$ cat src/rtl/apb3_master_bridge.sv
// APB3 initiator: turns a valid/ready command stream into APB3 transfers to one of
// APB_NR_OF_SLAVES_P slaves and returns data/status on a valid/ready response channel.
module apb3_master_bridge #(
  parameter int unsigned APB_ADDR_WIDTH_P    = 32,
  parameter int unsigned APB_DATA_WIDTH_P    = 32,
  parameter int unsigned APB_NR_OF_SLAVES_P  = 4,
  parameter int unsigned APB_SLAVE_SEL_LSB_P = 16,
  parameter int unsigned APB_TIMEOUT_P       = 255
) (
  input  logic                                           clk,
  input  logic                                           rst_n,
  input  logic                                           cmd_valid,
  output logic                                           cmd_ready,
  input  logic                                           cmd_write,
  input  logic [APB_ADDR_WIDTH_P-1:0]                    cmd_addr,
  input  logic [APB_DATA_WIDTH_P-1:0]                    cmd_wdata,
  output logic                                           rsp_valid,
  input  logic                                           rsp_ready,
  output logic [APB_DATA_WIDTH_P-1:0]                    rsp_rdata,
  output logic [1:0]                                     rsp_status,
  output logic [APB_ADDR_WIDTH_P-1:0]                    apb3_paddr,
  output logic [APB_NR_OF_SLAVES_P-1:0]                  apb3_psel,
  output logic                                           apb3_penable,
  output logic                                           apb3_pwrite,
  output logic [APB_DATA_WIDTH_P-1:0]                    apb3_pwdata,
  input  logic [APB_NR_OF_SLAVES_P*APB_DATA_WIDTH_P-1:0] apb3_prdata,
  input  logic [APB_NR_OF_SLAVES_P-1:0]                  apb3_pready,
  input  logic [APB_NR_OF_SLAVES_P-1:0]                  apb3_pslverr
);

  localparam int unsigned SEL_W = (APB_NR_OF_SLAVES_P > 1) ? $clog2(APB_NR_OF_SLAVES_P) : 1;

  localparam logic [1:0] IDLE   = 2'd0;
  localparam logic [1:0] SETUP  = 2'd1;
  localparam logic [1:0] ACCESS = 2'd2;
  localparam logic [1:0] RESP   = 2'd3;

  localparam logic [1:0] ST_OKAY    = 2'd0;
  localparam logic [1:0] ST_SLVERR  = 2'd1;
  localparam logic [1:0] ST_DECERR  = 2'd2;
  localparam logic [1:0] ST_TIMEOUT = 2'd3;

  localparam logic [15:0] CNT_LAST = 16'(APB_TIMEOUT_P - 1);

  logic [1:0]                    state;
  logic [SEL_W-1:0]              idx;
  logic [SEL_W-1:0]              cmd_idx;
  logic [15:0]                   cnt;
  logic [APB_NR_OF_SLAVES_P-1:0] cmd_onehot;
  logic                          cmd_hit;
  logic                          sel_pready;
  logic                          sel_pslverr;
  logic [APB_DATA_WIDTH_P-1:0]   sel_prdata;

  assign cmd_idx = cmd_addr[APB_SLAVE_SEL_LSB_P +: SEL_W];

  // An index beyond the last slave leaves the one-hot empty, which doubles as the decode miss.
  always_comb begin
    cmd_onehot  = '0;
    sel_pready  = 1'b0;
    sel_pslverr = 1'b0;
    sel_prdata  = '0;
    for (int unsigned i = 0; i < APB_NR_OF_SLAVES_P; i++) begin
      cmd_onehot[i] = (cmd_idx == SEL_W'(i));
      if (idx == SEL_W'(i)) begin
        sel_pready  = apb3_pready[i];
        sel_pslverr = apb3_pslverr[i];
        sel_prdata  = apb3_prdata[i*APB_DATA_WIDTH_P +: APB_DATA_WIDTH_P];
      end
    end
  end

  assign cmd_hit = |cmd_onehot;

  always_ff @(posedge clk or negedge rst_n) begin
    if (!rst_n) begin
      state        <= IDLE;
      idx          <= '0;
      cnt          <= '0;
      cmd_ready    <= 1'b1;
      rsp_valid    <= 1'b0;
      rsp_rdata    <= '0;
      rsp_status   <= ST_OKAY;
      apb3_paddr   <= '0;
      apb3_psel    <= '0;
      apb3_penable <= 1'b0;
      apb3_pwrite  <= 1'b0;
      apb3_pwdata  <= '0;
    end else begin
      case (state)
        IDLE: begin
          if (cmd_valid) begin
            cmd_ready <= 1'b0;
            if (cmd_hit) begin
              apb3_paddr  <= cmd_addr;
              apb3_pwrite <= cmd_write;
              apb3_pwdata <= cmd_wdata;
              apb3_psel   <= cmd_onehot;
              idx         <= cmd_idx;
              state       <= SETUP;
            end else begin
              rsp_valid  <= 1'b1;
              rsp_status <= ST_DECERR;
              rsp_rdata  <= '0;
              state      <= RESP;
            end
          end
        end
        SETUP: begin
          apb3_penable <= 1'b1;
          cnt          <= '0;
          state        <= ACCESS;
        end
        ACCESS: begin
          // pready is checked ahead of the limit so a late ready still completes normally.
          if (sel_pready) begin
            apb3_psel    <= '0;
            apb3_penable <= 1'b0;
            rsp_valid    <= 1'b1;
            rsp_status   <= sel_pslverr ? ST_SLVERR : ST_OKAY;
            rsp_rdata    <= (!apb3_pwrite && !sel_pslverr) ? sel_prdata : '0;
            state        <= RESP;
          end else if (cnt == CNT_LAST) begin
            apb3_psel    <= '0;
            apb3_penable <= 1'b0;
            rsp_valid    <= 1'b1;
            rsp_status   <= ST_TIMEOUT;
            rsp_rdata    <= '0;
            state        <= RESP;
          end else begin
            cnt <= cnt + 16'd1;
          end
        end
        RESP: begin
          if (rsp_ready) begin
            rsp_valid <= 1'b0;
            cmd_ready <= 1'b1;
            state     <= IDLE;
          end
        end
        default: state <= IDLE;
      endcase
    end
  end

endmodule

$ cat config.mk
export PLATFORM = asap7
export DESIGN_NAME = apb3_master_bridge
export DESIGN_NICKNAME = d
export VERILOG_FILES = /design/src/rtl/apb3_master_bridge.sv
export SDC_FILE = /design/constraint.sdc
export NUM_CORES = 1
export LEC_CHECK = 0
export BUFFER_PORTS_ARGS = -buffer_cell BUFx3_ASAP7_75t_R
export CAP_MARGIN = 40
export CORE_ASPECT_RATIO = 0.9
export CORE_MARGIN = 1.5
export CORE_UTILIZATION = 40
export CORNER = TC
export CTS_CLUSTER_DIAMETER = 20
export DETAILED_ROUTE_END_ITERATION = 8
export PLACE_DENSITY = 0.68
export SLEW_MARGIN = 20
export SYNTH_ARGS = -nofsm -noshare
export SYNTH_HDL_FRONTEND = slang
export SYNTH_SLANG_ARGS = --single-unit
$ cat constraint.sdc
# times in ps, capacitances in fF
create_clock -name clk -period 410 [get_ports clk]
set_input_delay 20.5 -clock clk [delete_from_list [all_inputs] [get_ports clk]]
set_output_delay 20.5 -clock clk [all_outputs]
set_load 0.5 [all_outputs]
# Word level (Yosys, flattened, before mapping)
# Index checks and enable logic that the tools add are counted.
dict set report totals {
  input_bits 205
  mem_bits_rw 0
  latchBits 0
  n_memories 0
  rom_bits 0
  elab_cells 98
  ff_bits 126
  output_inout_bits 106
}
dict set report op_classes {
  mux 49
  n_mul 0
  shifts 0
  n_div 0
  reduce_logical 19
  order_cmp 0
  addsub 1
  bitwise 0
  n_eq_ne 17
}
# operator count
set ops {}
lappend ops {{2-to-1 mux 32 bit} 9}
lappend ops {{case mux 32 bit (2 select lines)} 1}
lappend ops {{2-to-1 mux 16 bit} 2}
lappend ops {{case mux 16 bit (2 select lines)} 1}
lappend ops {{2-to-1 mux 1 bit} 18}
lappend ops {{adder 16 x 1 -> 16 bit, second input constant} 1}
lappend ops {{== test 16 x 8 -> 1 bit, second input constant} 1}
lappend ops {{2-to-1 mux 2 bit} 8}
lappend ops {{2-to-1 mux 4 bit} 4}
lappend ops {{== test 2 bit, second input constant} 6}
lappend ops {{!= test 2 bit, second input constant} 6}
lappend ops {{AND reduction 3 bit} 4}
lappend ops {{case mux 2 bit (4 select lines)} 1}
lappend ops {{case mux 4 bit (2 select lines)} 1}
lappend ops {{AND reduction 4 bit} 2}
lappend ops {{== test 2 x 1 -> 1 bit, second input constant} 3}
lappend ops {{zero test 2 bit} 3}
lappend ops {{nonzero test 2 bit} 3}
lappend ops {{AND reduction 5 bit} 1}
lappend ops {{case mux 1 bit (2 select lines)} 2}
lappend ops {{case mux 2 bit (2 select lines)} 1}
lappend ops {{OR reduction 4 bit} 1}
lappend ops {{!= test 3 bit, second input constant} 1}
lappend ops {{case mux 1 bit (3 select lines)} 1}
lappend ops {{4 further kinds} 5}

# Depth between registers and ports, before layout
# Gate-level depths: netlist (run 1).
dict set report logic_depth {
  word_depth 10
  mapped_depth 8
  mapped_depth_nobuf 5
}

# Worst setup path after synthesis (run 1)
# OpenSTA, ideal clock, no wires.
dict set report synth_timing {
  path_type {register to register}
  startpoint {register cnt[5]}
  endpoint {register cnt[2]}
  path_stages_with_launch 7
  required_time_ps 384.6
  setup_time_ps 25.4
  path_buffers 1
  setup_slack_ps 87.4
  period_less_slack_ps 322.6
  t_arrival_ps 297.2
  cell_sequence {DFFASRHQNx1 > OR3x1 > OR5x1 > OR3x2 > BUFx6f > AO32x1 > AOI21x1}
}
dict set report synth_via {
  elab_chain_len 3
}
# element line_no
set synth_rtl {}
lappend synth_rtl {{from (decl)} 48} ;# logic [15:0] cnt;
lappend synth_rtl {{from (signal assigned)} 131} ;# cnt <= cnt + 16'd1;
lappend synth_rtl {{== test 16 x 8 -> 1 bit} 123} ;# end else if (cnt == CNT_LAST) begin
lappend synth_rtl {{!= test 2 bit (no source line)} -}
lappend synth_rtl {{AND reduction 3 bit (no source line)} -}
# Every way passes these cells.
# A chain may end at the register's enable or synchronous reset.

# Final worst setup path (run 1)
dict set report layout_timing {
  startpoint {register cnt[5]}
  endpoint {register rsp_rdata[15]}
}
dict set report layout_via {
  elab_chain_len 3
}
# element line_no
set layout_rtl {}
lappend layout_rtl {{== test 16 x 8 -> 1 bit} 123}
lappend layout_rtl {{!= test 3 bit (no source line)} -}
lappend layout_rtl {{AND reduction 4 bit (no source line)} -}
lappend layout_rtl {{to (signal assigned)} 121} ;# rsp_rdata <= (!apb3_pwrite && !sel_pslverr) ? sel_prdata : '0;
lappend layout_rtl {{to (decl)} 19} ;# output logic [APB_DATA_WIDTH_P-1:0] rsp_rdata,
# Every way passes these cells.

==> flow_metrics.tcl, run 1 <==
set metrics [dict create \
    crit_path_end_kind "flop" \
    period_needed_ps 380 \
    critPathLaunchType "flop" \
    pwr-share-clk_pct 16.1 \
    yosysWarnings 1 \
    power.density_nw_per_um2 14200 \
    critPathKind "flop to flop" \
    crit_chain "OR3x1 > OR5x1 > NOR3x2 > OAI21x1 > BUFx3 > AO32x1 > BUFx2" \
    netlist_area_um2 102 \
    final_layout_size_suffix_gt1_share_pct 51.0 \
    place.gp.congestion 0.591 \
    setup_viol 0 \
    drv_cap 0 \
    pwr-share-comb_pct 55.9 \
    cp_max_fo 33 \
    switchingPower_mw 0.813 \
    final_cells 1652 \
    wl_mm 3.03 \
    synth_cells 803 \
    rsz0062_at_grt "false" \
    finalHoldViolations 0 \
    tns_ps 0 \
    status "finished, final reports clean" \
    clock_latency_ps 84 \
    wl_m3_mm 1.47 \
    clock.fmax_mhz 2630 \
    post_dp_cell_area_um2 135 \
    clk_path_buf_depth 2 \
    arrival_ps 456 \
    cts_resized 0 \
    cts_buffers 17 \
    synth_area_per_cell_um2 0.127 \
    grt_start_max_net_pins 109 \
    slew_violations 0 \
    synth-compound-area-share_pct 21.0 \
    ys_seq_elements 124 \
    drt-pass1-iter-count 4 \
    ios 311 \
    synthAdderAreaFrac_pct 0 \
    p_leak_nw 126 \
    antenna_cells 0 \
    drcViolationCount 0 \
    tightest_slew_ps 272 \
    seq_power_share_pct 27.9 \
    syn_to_final_growth_pct 60.3 \
    io_buffers 310 \
    period_share_pct 92.6 \
    switching_share_pct 35.0 \
    ir_drop_mv 3.83 \
    wl_m4_um 345 \
    via_per_inst 5.94 \
    synth_cell_types 33 \
    m2Wirelength_um 950 \
    die_area_um2 359 \
    yosys.area_share.simple_pct 21.0 \
    grt_usage_pct 10.2 \
    final_cell_area_um2 163 \
    maxSlewHeadroom_pct 15.0 \
    die_x_um 19.8 \
    grt_pass1_vias 9540 \
    critPathMaxStageDelay_ps 75 \
    place_inst 1308 \
    grt_pass1_wl_mm 4.66 \
    fp.coreArea_um2 249 \
    htreeDepth 4 \
    critPathSlowestCell "DFFASRHQNx1" \
    cts_tree "done" \
    nets 1734 \
    required_ps 486 \
    postCtsSetupBuffers 0 \
    clk_pin_slew_worst_paths_ps 16 \
    dpl.hpwl_mm 2.14 \
    yosys.area_share.xor_xnor_pct 0 \
    nFillCells 1307 \
    root_buffer "BUFx4" \
    intPower_mw 1.51 \
    ant_nets 0 \
    floorplan.initialDensity_pct 40.8 \
    dr_total_vias 9817 \
    row_count 55 \
    fin_skew_ps 4.85 \
    clkSinkCount 124 \
    drt_iter0_drc 180 \
    die_h_um 18.1 \
    ys_seq_area_share_pct 46.2 \
    grt.overflow.total 0 \
    holdCritPathClass "input pin to asynchronous set/reset pin" \
    power.total_mw 2.32 \
    wl_per_cell_um 1.83 \
    synth_comb_area_leader "simple AND/OR/NAND/NOR gates" \
]
==> layer usage <==
| layer | up-vias | share of wire, % | global-route usage, % |
|---|---|---|---|
| M1 | 3902 | - | - |
| M2 | 5035 | 31 | 19.0 |
| M3 | 653 | 48 | 20.7 |
| M4 | 223 | 11 | 5.26 |
| M5 | 2 | 8.8 | 4.94 |
| M6 | 2 | 0 | 0 |
| M7 | - | 0 | 0 |
==> repair_timing <==
action,in CTS,in global routing
hold buffers,269,43
hold endpoints to repair,142,19
setup endpoints to repair,0,0
==> critical path, delay by kind of cell, from the launching register on <==
family / cells / cell delay (ps)
buf+inv: 2 / 66
compound gates: 2 / 74
simple gates: 3 / 143
flops: 1 / 75
==> worst paths after layout <==
kind	from	endpoint	slack, ps	cells after the start
min in group clk	cmd_wdata[22]	apb3_pwdata[22]$_DFFE_PN0P_	5	5
max reg2reg	cnt[5]$_DFFE_PN0P_	rsp_rdata[15]$_DFFE_PN0P_	30	7
min reg2reg	apb3_psel[3]$_DFFE_PN0P_	apb3_psel[3]$_DFFE_PN0P_	57	1
min	rst_n	apb3_pwdata[14]$_DFFE_PN0P_	2	5
max in group asynchronous	rst_n	cmd_ready$_DFFE_PN1P_	299	5
max	cnt[5]$_DFFE_PN0P_	rsp_rdata[15]$_DFFE_PN0P_	30	7
==> per-stage QoR <==
| step | util, % | worst slack [ps] | hold slack (ps) |
|---|---|---|---|
| global route | 65.5 | 24.3 | 0.0315 |
| detailed placement | 54.1 | 62.7 | 40.8 |
| floorplan | - | 87.4 | -6.17 |
| global placement | 54.1 | 67.1 | 39.6 |
| finish | 65.5 | 30.3 | 1.58 |
| CTS | 64.2 | 41.0 | -7.69 |
==> cells in the mapped netlist (all sizes together) <==
cell / number / area (um^2)
INV: 189 / 8.27
DFFASRHQN: 124 / 47.0
AO21: 109 / 9.55
NOR2: 75 / 6.56
BUF: 49 / 3.75
AND2: 40 / 3.50
NAND2: 38 / 3.32
OA211: 35 / 4.08
OR2: 35 / 3.09
AO32: 33 / 3.85
AND4: 10 / 1.02
OAI21: 10 / 1.17
OR3: 10 / 0.889
OR4: 9 / 0.919
AND3: 7 / 0.612
AOI21: 5 / 0.583
OA21: 5 / 0.510
OR5: 4 / 0.467
AO221: 3 / 0.437
NAND3: 3 / 0.481
AOI211: 2 / 0.350
NOR3: 2 / 0.452
OA31: 2 / 0.437
AND5: 1 / 0.117
AO31: 1 / 0.233
AOI22: 1 / 0.146
TIEHI: 1 / 0.0437
==> layout make-up <==
| type | count | area [um^2] | area share (%) |
|---|---|---|---|
| inverter | 189 | 8.27 | 5.06 |
| multi-input combinational | 440 | 42.8 | 26.2 |
| tap | 110 | 3.21 | 1.96 |
| clock inverter | 13 | 1.95 | 1.20 |
| timing repair buffer | 633 | 51.0 | 31.2 |
| clock buffer | 19 | 3.65 | 2.23 |
| sequential | 124 | 47.0 | 28.8 |
| tie | 124 | 5.42 | 3.32 |
==> kinds of logic (layout without fill, tap and decap cells) <==
family	count (synthesis)	in the layout
AO/OA/AOI/OAI	206	206
other	1	124
flip-flops	124	124
AND/OR/NAND/NOR	234	234
buffers and inverters	238	854
==> cells in the final DEF, fill, tap and decap left out, types with 5 or more instances in the layout <==
cell,netlist,layout
DFFASRHQNx1,124,124
OR3x1,9,9
OA211x2,35,35
AO32x1,33,33
AO21x1,108,108
NOR2x1,75,75
OAI21x1,10,10
AND4x1,10,10
AND2x2,40,40
NAND2x1,38,38
INVx1,189,189
OR2x2,34,34
OA21x2,5,5
TIEHIx1,1,124
AND3x1,7,7
BUFx2,41,313
BUFx10,0,18
OR4x1,9,9
BUFx3,7,319
AOI21x1,5,5
==> power by group through the flow <==
| stage | logic [mW] | clock network, mW | registers (mW) |
|---|---|---|---|
| after floorplan | 0.728 | 0 | 0.632 |
| after global placement | 1.04 | 0 | 0.652 |
| after detailed placement | 1.05 | 0 | 0.654 |
| after CTS | 1.25 | 0.378 | 0.648 |
| after global routing | 1.37 | 0.391 | 0.658 |
| final | 1.30 | 0.375 | 0.649 |
==> state kept, by name (all words and copies together), names as in the netlist <==
register and count:
apb3_pwrite 1, cnt 16, apb3_pwdata 32, apb3_penable 1, rsp_status 2, apb3_psel 4, rsp_valid 1, state 2
apb3_paddr 32, cmd_ready 1, rsp_rdata 32
Note: power is estimated with default switching activity, not from simulation.
==> inputs of run 2 (changes only) <==
--- a/config.mk
+++ b/config.mk
@@ -13,7 +13,7 @@
 export CORNER = TC
 export CTS_CLUSTER_DIAMETER = 20
 export DETAILED_ROUTE_END_ITERATION = 8
-export PLACE_DENSITY = 0.68
+export PLACE_DENSITY_LB_ADDON = 0.25
 export SLEW_MARGIN = 20
 export SYNTH_ARGS = -nofsm -noshare
 export SYNTH_HDL_FRONTEND = slang
==> flow_metrics.tcl, run 2 (same netlist as run 1, synthesis figures left out) <==
set metrics [dict create \
    grt.overflow.total 0 \
    p_leak_nw 126 \
    grt_pass1_vias 9490 \
    period_needed_ps 361 \
    dpl.hpwl_mm 2.13 \
    postCtsSetupBuffers 0 \
    place.gp.congestion 0.559 \
    critPathKind "flop to flop" \
    crit_chain "OR3x1 > OR5x1 > NOR3x2 > OAI21x1 > BUFx3 > AO32x1 > BUFx2" \
    drt_iter0_drc 251 \
    wl_per_cell_um 1.83 \
    drv_cap 0 \
    final_common_cell "BUFx3" \
    setup_viol 0 \
    ant_nets 0 \
    rsz0062_at_grt "false" \
    clkSinkCount 124 \
    drcViolationCount 0 \
    fin_skew_ps 5.85 \
    io_buffers 310 \
    row_count 55 \
    holdCritPathClass "input pin to flop" \
    die_x_um 19.8 \
    critPathSlowestCell "DFFASRHQNx1" \
    fp.coreArea_um2 249 \
    htreeDepth 4 \
    antenna_cells 0 \
    nFillCells 1324 \
    clock_latency_ps 85 \
    ios 311 \
    required_ps 486 \
    critPathMaxStageDelay_ps 75 \
    finish.utilization_pct 65.2 \
    crit_path_end_kind "flop" \
    nets 1728 \
    mostFrequentLayoutCells "318 x BUFx3, 306 x BUFx2, 189 x INVx1, 124 x DFFASRHQNx1, 124 x TIEHIx1" \
    tightest_slew_ps 202 \
    tns_ps 0 \
    floorplan.initialDensity_pct 40.8 \
    status "finished, final reports clean" \
    final_layout_size_suffix_gt1_share_pct 50.8 \
    grt_start_max_net_pins 65 \
    cp_max_fo 36 \
    finalHoldViolations 0 \
    wl_m4_um 342 \
    clock.fmax_mhz 2770 \
    ir_drop_mv 4.01 \
    slew_violations 0 \
    clk_pin_slew_worst_paths_ps 15 \
    dr_total_vias 9800 \
    wl_mm 3.01 \
    grt_usage_pct 10.0 \
    drt-pass1-iter-count 4 \
    maxSlewHeadroom_pct 36.9 \
    m2Wirelength_um 948 \
    reg2regPathDepth 7 \
    critPathLaunchType "flop" \
    power.density_nw_per_um2 14200 \
    grt_pass1_wl_mm 4.63 \
    syn_to_final_growth_pct 59.7 \
    top_layer "M5" \
    period_share_pct 88.1 \
    holdPathStages 4 \
    root_buffer "BUFx4" \
    wl_m3_mm 1.45 \
    via_per_inst 5.95 \
    reg_top3 "apb3_paddr x32, apb3_pwdata x32, rsp_rdata x32" \
    clk_path_buf_depth 2 \
    die_h_um 18.1 \
    cts_tree "done" \
    cts_buffers 17 \
    arrival_ps 437 \
    die_area_um2 359 \
]
## run 2: worst paths after layout
kind	slack (ps)	start	end
worst max-delay path	49	cnt[5]$_DFFE_PN0P_	rsp_rdata[9]$_DFFE_PN0P_
worst min-delay path	2	apb3_prdata[117]	rsp_rdata[21]$_DFFE_PN0P_
worst max register to register	49	cnt[5]$_DFFE_PN0P_	rsp_rdata[9]$_DFFE_PN0P_
worst min register to register	57	apb3_psel[3]$_DFFE_PN0P_	apb3_psel[3]$_DFFE_PN0P_
max in group asynchronous	288	rst_n	cmd_ready$_DFFE_PN1P_
min in group asynchronous	3	rst_n	apb3_pwdata[9]$_DFFE_PN0P_
## run 2: repair_timing
action	in CTS	in global routing
resized for setup	0	0
endpoints found under the hold margin	146	17
hold buffers	270	36
## run 2: worst max-delay path: cells and delay by family (launching register included)
| kind | cells | cell delay, ps |
|---|---|---|
| flops | 1 | 75 |
| compound gates | 2 | 62 |
| buf+inv | 2 | 65 |
| simple gates | 3 | 141 |
## run 2: area by class of cell
type	count	area, um^2	share of cell area, %
timing repair buffer	627	50.7	31.2
sequential	124	47.0	28.9
multi-input combinational	440	42.8	26.3
inverter	189	8.27	5.08
tie	124	5.42	3.33
clock buffer	19	3.75	2.30
tap	110	3.21	1.97
clock inverter	13	1.53	0.941
## run 2: stage by stage
stage	cell area [um^2]	power, mW	instances	setup slack [ps]	hold slack [ps]
floorplan	107	1.36	926	87.4	-6.17
global placement	135	1.69	1308	78.0	43.0
detailed placement	135	1.70	1308	74.8	42.4
CTS	160	2.28	1610	56.7	-5.91
global route	163	2.41	1646	38.5	0.0464
finish	163	2.32	1646	48.7	1.74
## run 2: power breakdown
| part | switching (mW) | internal [mW] | total [mW] | leakage, nW |
|---|---|---|---|---|
| clock | 0.173 | 0.208 | 0.380 | 7.23 |
| sequential | 0.108 | 0.542 | 0.649 | 20.2 |
| combinational | 0.527 | 0.760 | 1.29 | 98.6 |
| total | 0.807 | 1.51 | 2.32 | 126 |
## run 2: routing by layer
metal,up-vias,GRT usage [%]
M7,-,0
M6,0,0
M5,0,4.90
M4,229,5.21
M3,620,20.5
M2,5061,18.8
M1,3890,-
==> inputs of run 3 (changes only) <==
--- a/config.mk
+++ b/config.mk
@@ -9,7 +9,7 @@
 export CAP_MARGIN = 40
 export CORE_ASPECT_RATIO = 0.9
 export CORE_MARGIN = 1.5
-export CORE_UTILIZATION = 40
+export CORE_UTILIZATION = 25
 export CORNER = TC
 export CTS_CLUSTER_DIAMETER = 20
 export DETAILED_ROUTE_END_ITERATION = 8
==> flow_metrics.tcl, run 3 (same netlist as run 1, synthesis figures left out) <==
set metrics [dict create \
    antenna_cells 0 \
    ant_nets 0 \
    nets 1797 \
    ios 311 \
    root_buffer "BUFx4" \
    drv_cap 0 \
    htreeDepth 4 \
    tightest_slew_ps 200 \
    required_ps 474 \
    intPower_mw 1.56 \
    status "finished, final reports clean" \
    critPathKind "flop to flop" \
    switchingPower_mw 0.792 \
    io_buffers 310 \
    cp_max_fo 18 \
    place_ws_ps 74.5 \
    power.density_nw_per_um2 13900 \
    die_h_um 22.1 \
    floorplan.initialDensity_pct 25.4 \
    cpLargestDelayFamily "simple AND/OR/NAND/NOR gates" \
    grt_pass1_wl_mm 4.89 \
    clk_pin_slew_worst_paths_ps 14 \
    cts_tree "done" \
    postCtsSetupBuffers 0 \
    critPathLaunchType "flop" \
    dr_total_vias 10112 \
    drcViolationCount 0 \
    switching_share_pct 33.7 \
    fp.coreArea_um2 401 \
    critPathMaxStageDelay_ps 75 \
    crit_path_end_kind "flop" \
    finalHoldViolations 0 \
    row_count 70 \
    cp_num_buf_inv 1 \
    grt.overflow.total 0 \
    setup_viol 0 \
    drt-pass1-iter-count 4 \
    place.gp.congestion 0.560 \
    seq_power_share_pct 27.6 \
    dpl.hpwl_mm 2.35 \
    syn_to_final_growth_pct 65.8 \
    pwr-share-clk_pct 16.7 \
    clk_path_buf_depth 2 \
    grt_pass1_vias 9529 \
    via_per_inst 5.80 \
    wl_mm 3.27 \
    ir_drop_mv 3.47 \
    mostFrequentLayoutCells "371 x BUFx2, 321 x BUFx3, 189 x INVx1, 124 x DFFASRHQNx1, 124 x TIEHIx1" \
    clock.fmax_mhz 2830 \
    die_x_um 24.3 \
    tns_ps 0 \
    reg_top3 "apb3_paddr x32, apb3_pwdata x32, rsp_rdata x32" \
    critPathSlowestCell "DFFASRHQNx1" \
    final_common_cell "BUFx2" \
    cts_buffers 17 \
    post_dp_cell_area_um2 136 \
    holdCritPathClass "input pin to asynchronous set/reset pin" \
    period_share_pct 86.2 \
    final_layout_size_suffix_gt1_share_pct 52.9 \
    final.setup.worst_slack_ps 56.6 \
    fin_skew_ps 8.36 \
    pwr-share-comb_pct 55.7 \
    grt_usage_pct 7.25 \
    rsz0062_at_grt "false" \
    wl_per_cell_um 1.88 \
    die_area_um2 538 \
    maxSlewHeadroom_pct 37.6 \
    grt_start_max_net_pins 85 \
    period_needed_ps 353 \
    arrival_ps 417 \
    final_cell_area_um2 169 \
    clock_latency_ps 88 \
    crit_chain "OR3x1 > OR5x1 > OR3x2 > AND2x2 > AOI21x1 > BUFx2" \
    drt_iter0_drc 206 \
    slew_violations 0 \
    clkSinkCount 124 \
    p_leak_nw 132 \
]
-- run 3: cell types whose count changed in the layout (fill, tap and decap cells not counted), sizes merged --
cell	before	now
BUF	646	720
CKINVDC	1	0
INV	201	196
-- run 3: layer usage --
layer	up-vias	track usage, %	part of all wire, %	wire length [um]
M7	-	0	0	0
M6	0	0	0	0
M5	0	3.59	8.5	277
M4	259	3.60	9.9	325
M3	600	14.5	48	1580
M2	5226	13.9	33	1090
M1	4027	-	-	-
-- run 3: power by group through the flow --
| stage | clock network [mW] | logic, mW | registers, mW |
|---|---|---|---|
| 6_report | 0.392 | 1.31 | 0.651 |
| 5_1_grt | 0.415 | 1.39 | 0.662 |
| 4_1_cts | 0.401 | 1.27 | 0.651 |
| 3_5_place_dp | 0 | 1.06 | 0.656 |
| 3_3_place_gp | 0 | 1.05 | 0.656 |
| 2_1_floorplan | 0 | 0.728 | 0.632 |
-- run 3: worst paths after layout --
kind,from,end,slack [ps],cells after the start
setup / recovery,cnt[5]$_DFFE_PN0P_,state[0]$_DFFE_PN0P_,57,6
setup reg to reg,cnt[5]$_DFFE_PN0P_,state[0]$_DFFE_PN0P_,57,6
min in group clk,cmd_wdata[12],apb3_pwdata[12]$_DFFE_PN0P_,6,5
max in group asynchronous,rst_n,state[0]$_DFFE_PN0P_,303,7
hold / removal,rst_n,apb3_pwdata[26]$_DFFE_PN0P_,6,5
hold reg to reg,apb3_psel[3]$_DFFE_PN0P_,apb3_psel[3]$_DFFE_PN0P_,59,1
-- run 3: layout make-up --
| type | count | area (um^2) |
|---|---|---|
| multi-input combinational | 440 | 42.8 |
| tie | 124 | 5.42 |
| fill | 2073 | 232 |
| inverter | 189 | 8.27 |
| timing repair buffer | 696 | 56.1 |
| clock inverter | 7 | 0.583 |
| tap | 140 | 4.08 |
| sequential | 124 | 47.0 |
| clock buffer | 24 | 4.67 |
-- run 3: tightest hold or removal path, delay by kind of cell --
| kind | cells | cell delay [ps] |
|---|---|---|
| buf+inv | 5 | 101 |
-- run 3: repair_timing --
action / CTS / global route
resized for setup: 0 / 0
hold buffers: 277 / 93
endpoints found under the hold margin: 152 / 73
-- run 3: metrics by stage --
| step | cells | power [mW] | hold slack, ps | util [%] |
|---|---|---|---|---|
| CTS | 1649 | 2.32 | -9.65 | 40.3 |
| global route | 1744 | 2.47 | 0.470 | 42.1 |
| detailed placement | 1341 | 1.71 | 44.0 | 33.9 |
| finish | 1744 | 2.35 | 5.92 | 42.1 |
| global placement | 1341 | 1.71 | 43.7 | 33.9 |
| floorplan | 926 | 1.36 | -6.17 | - |
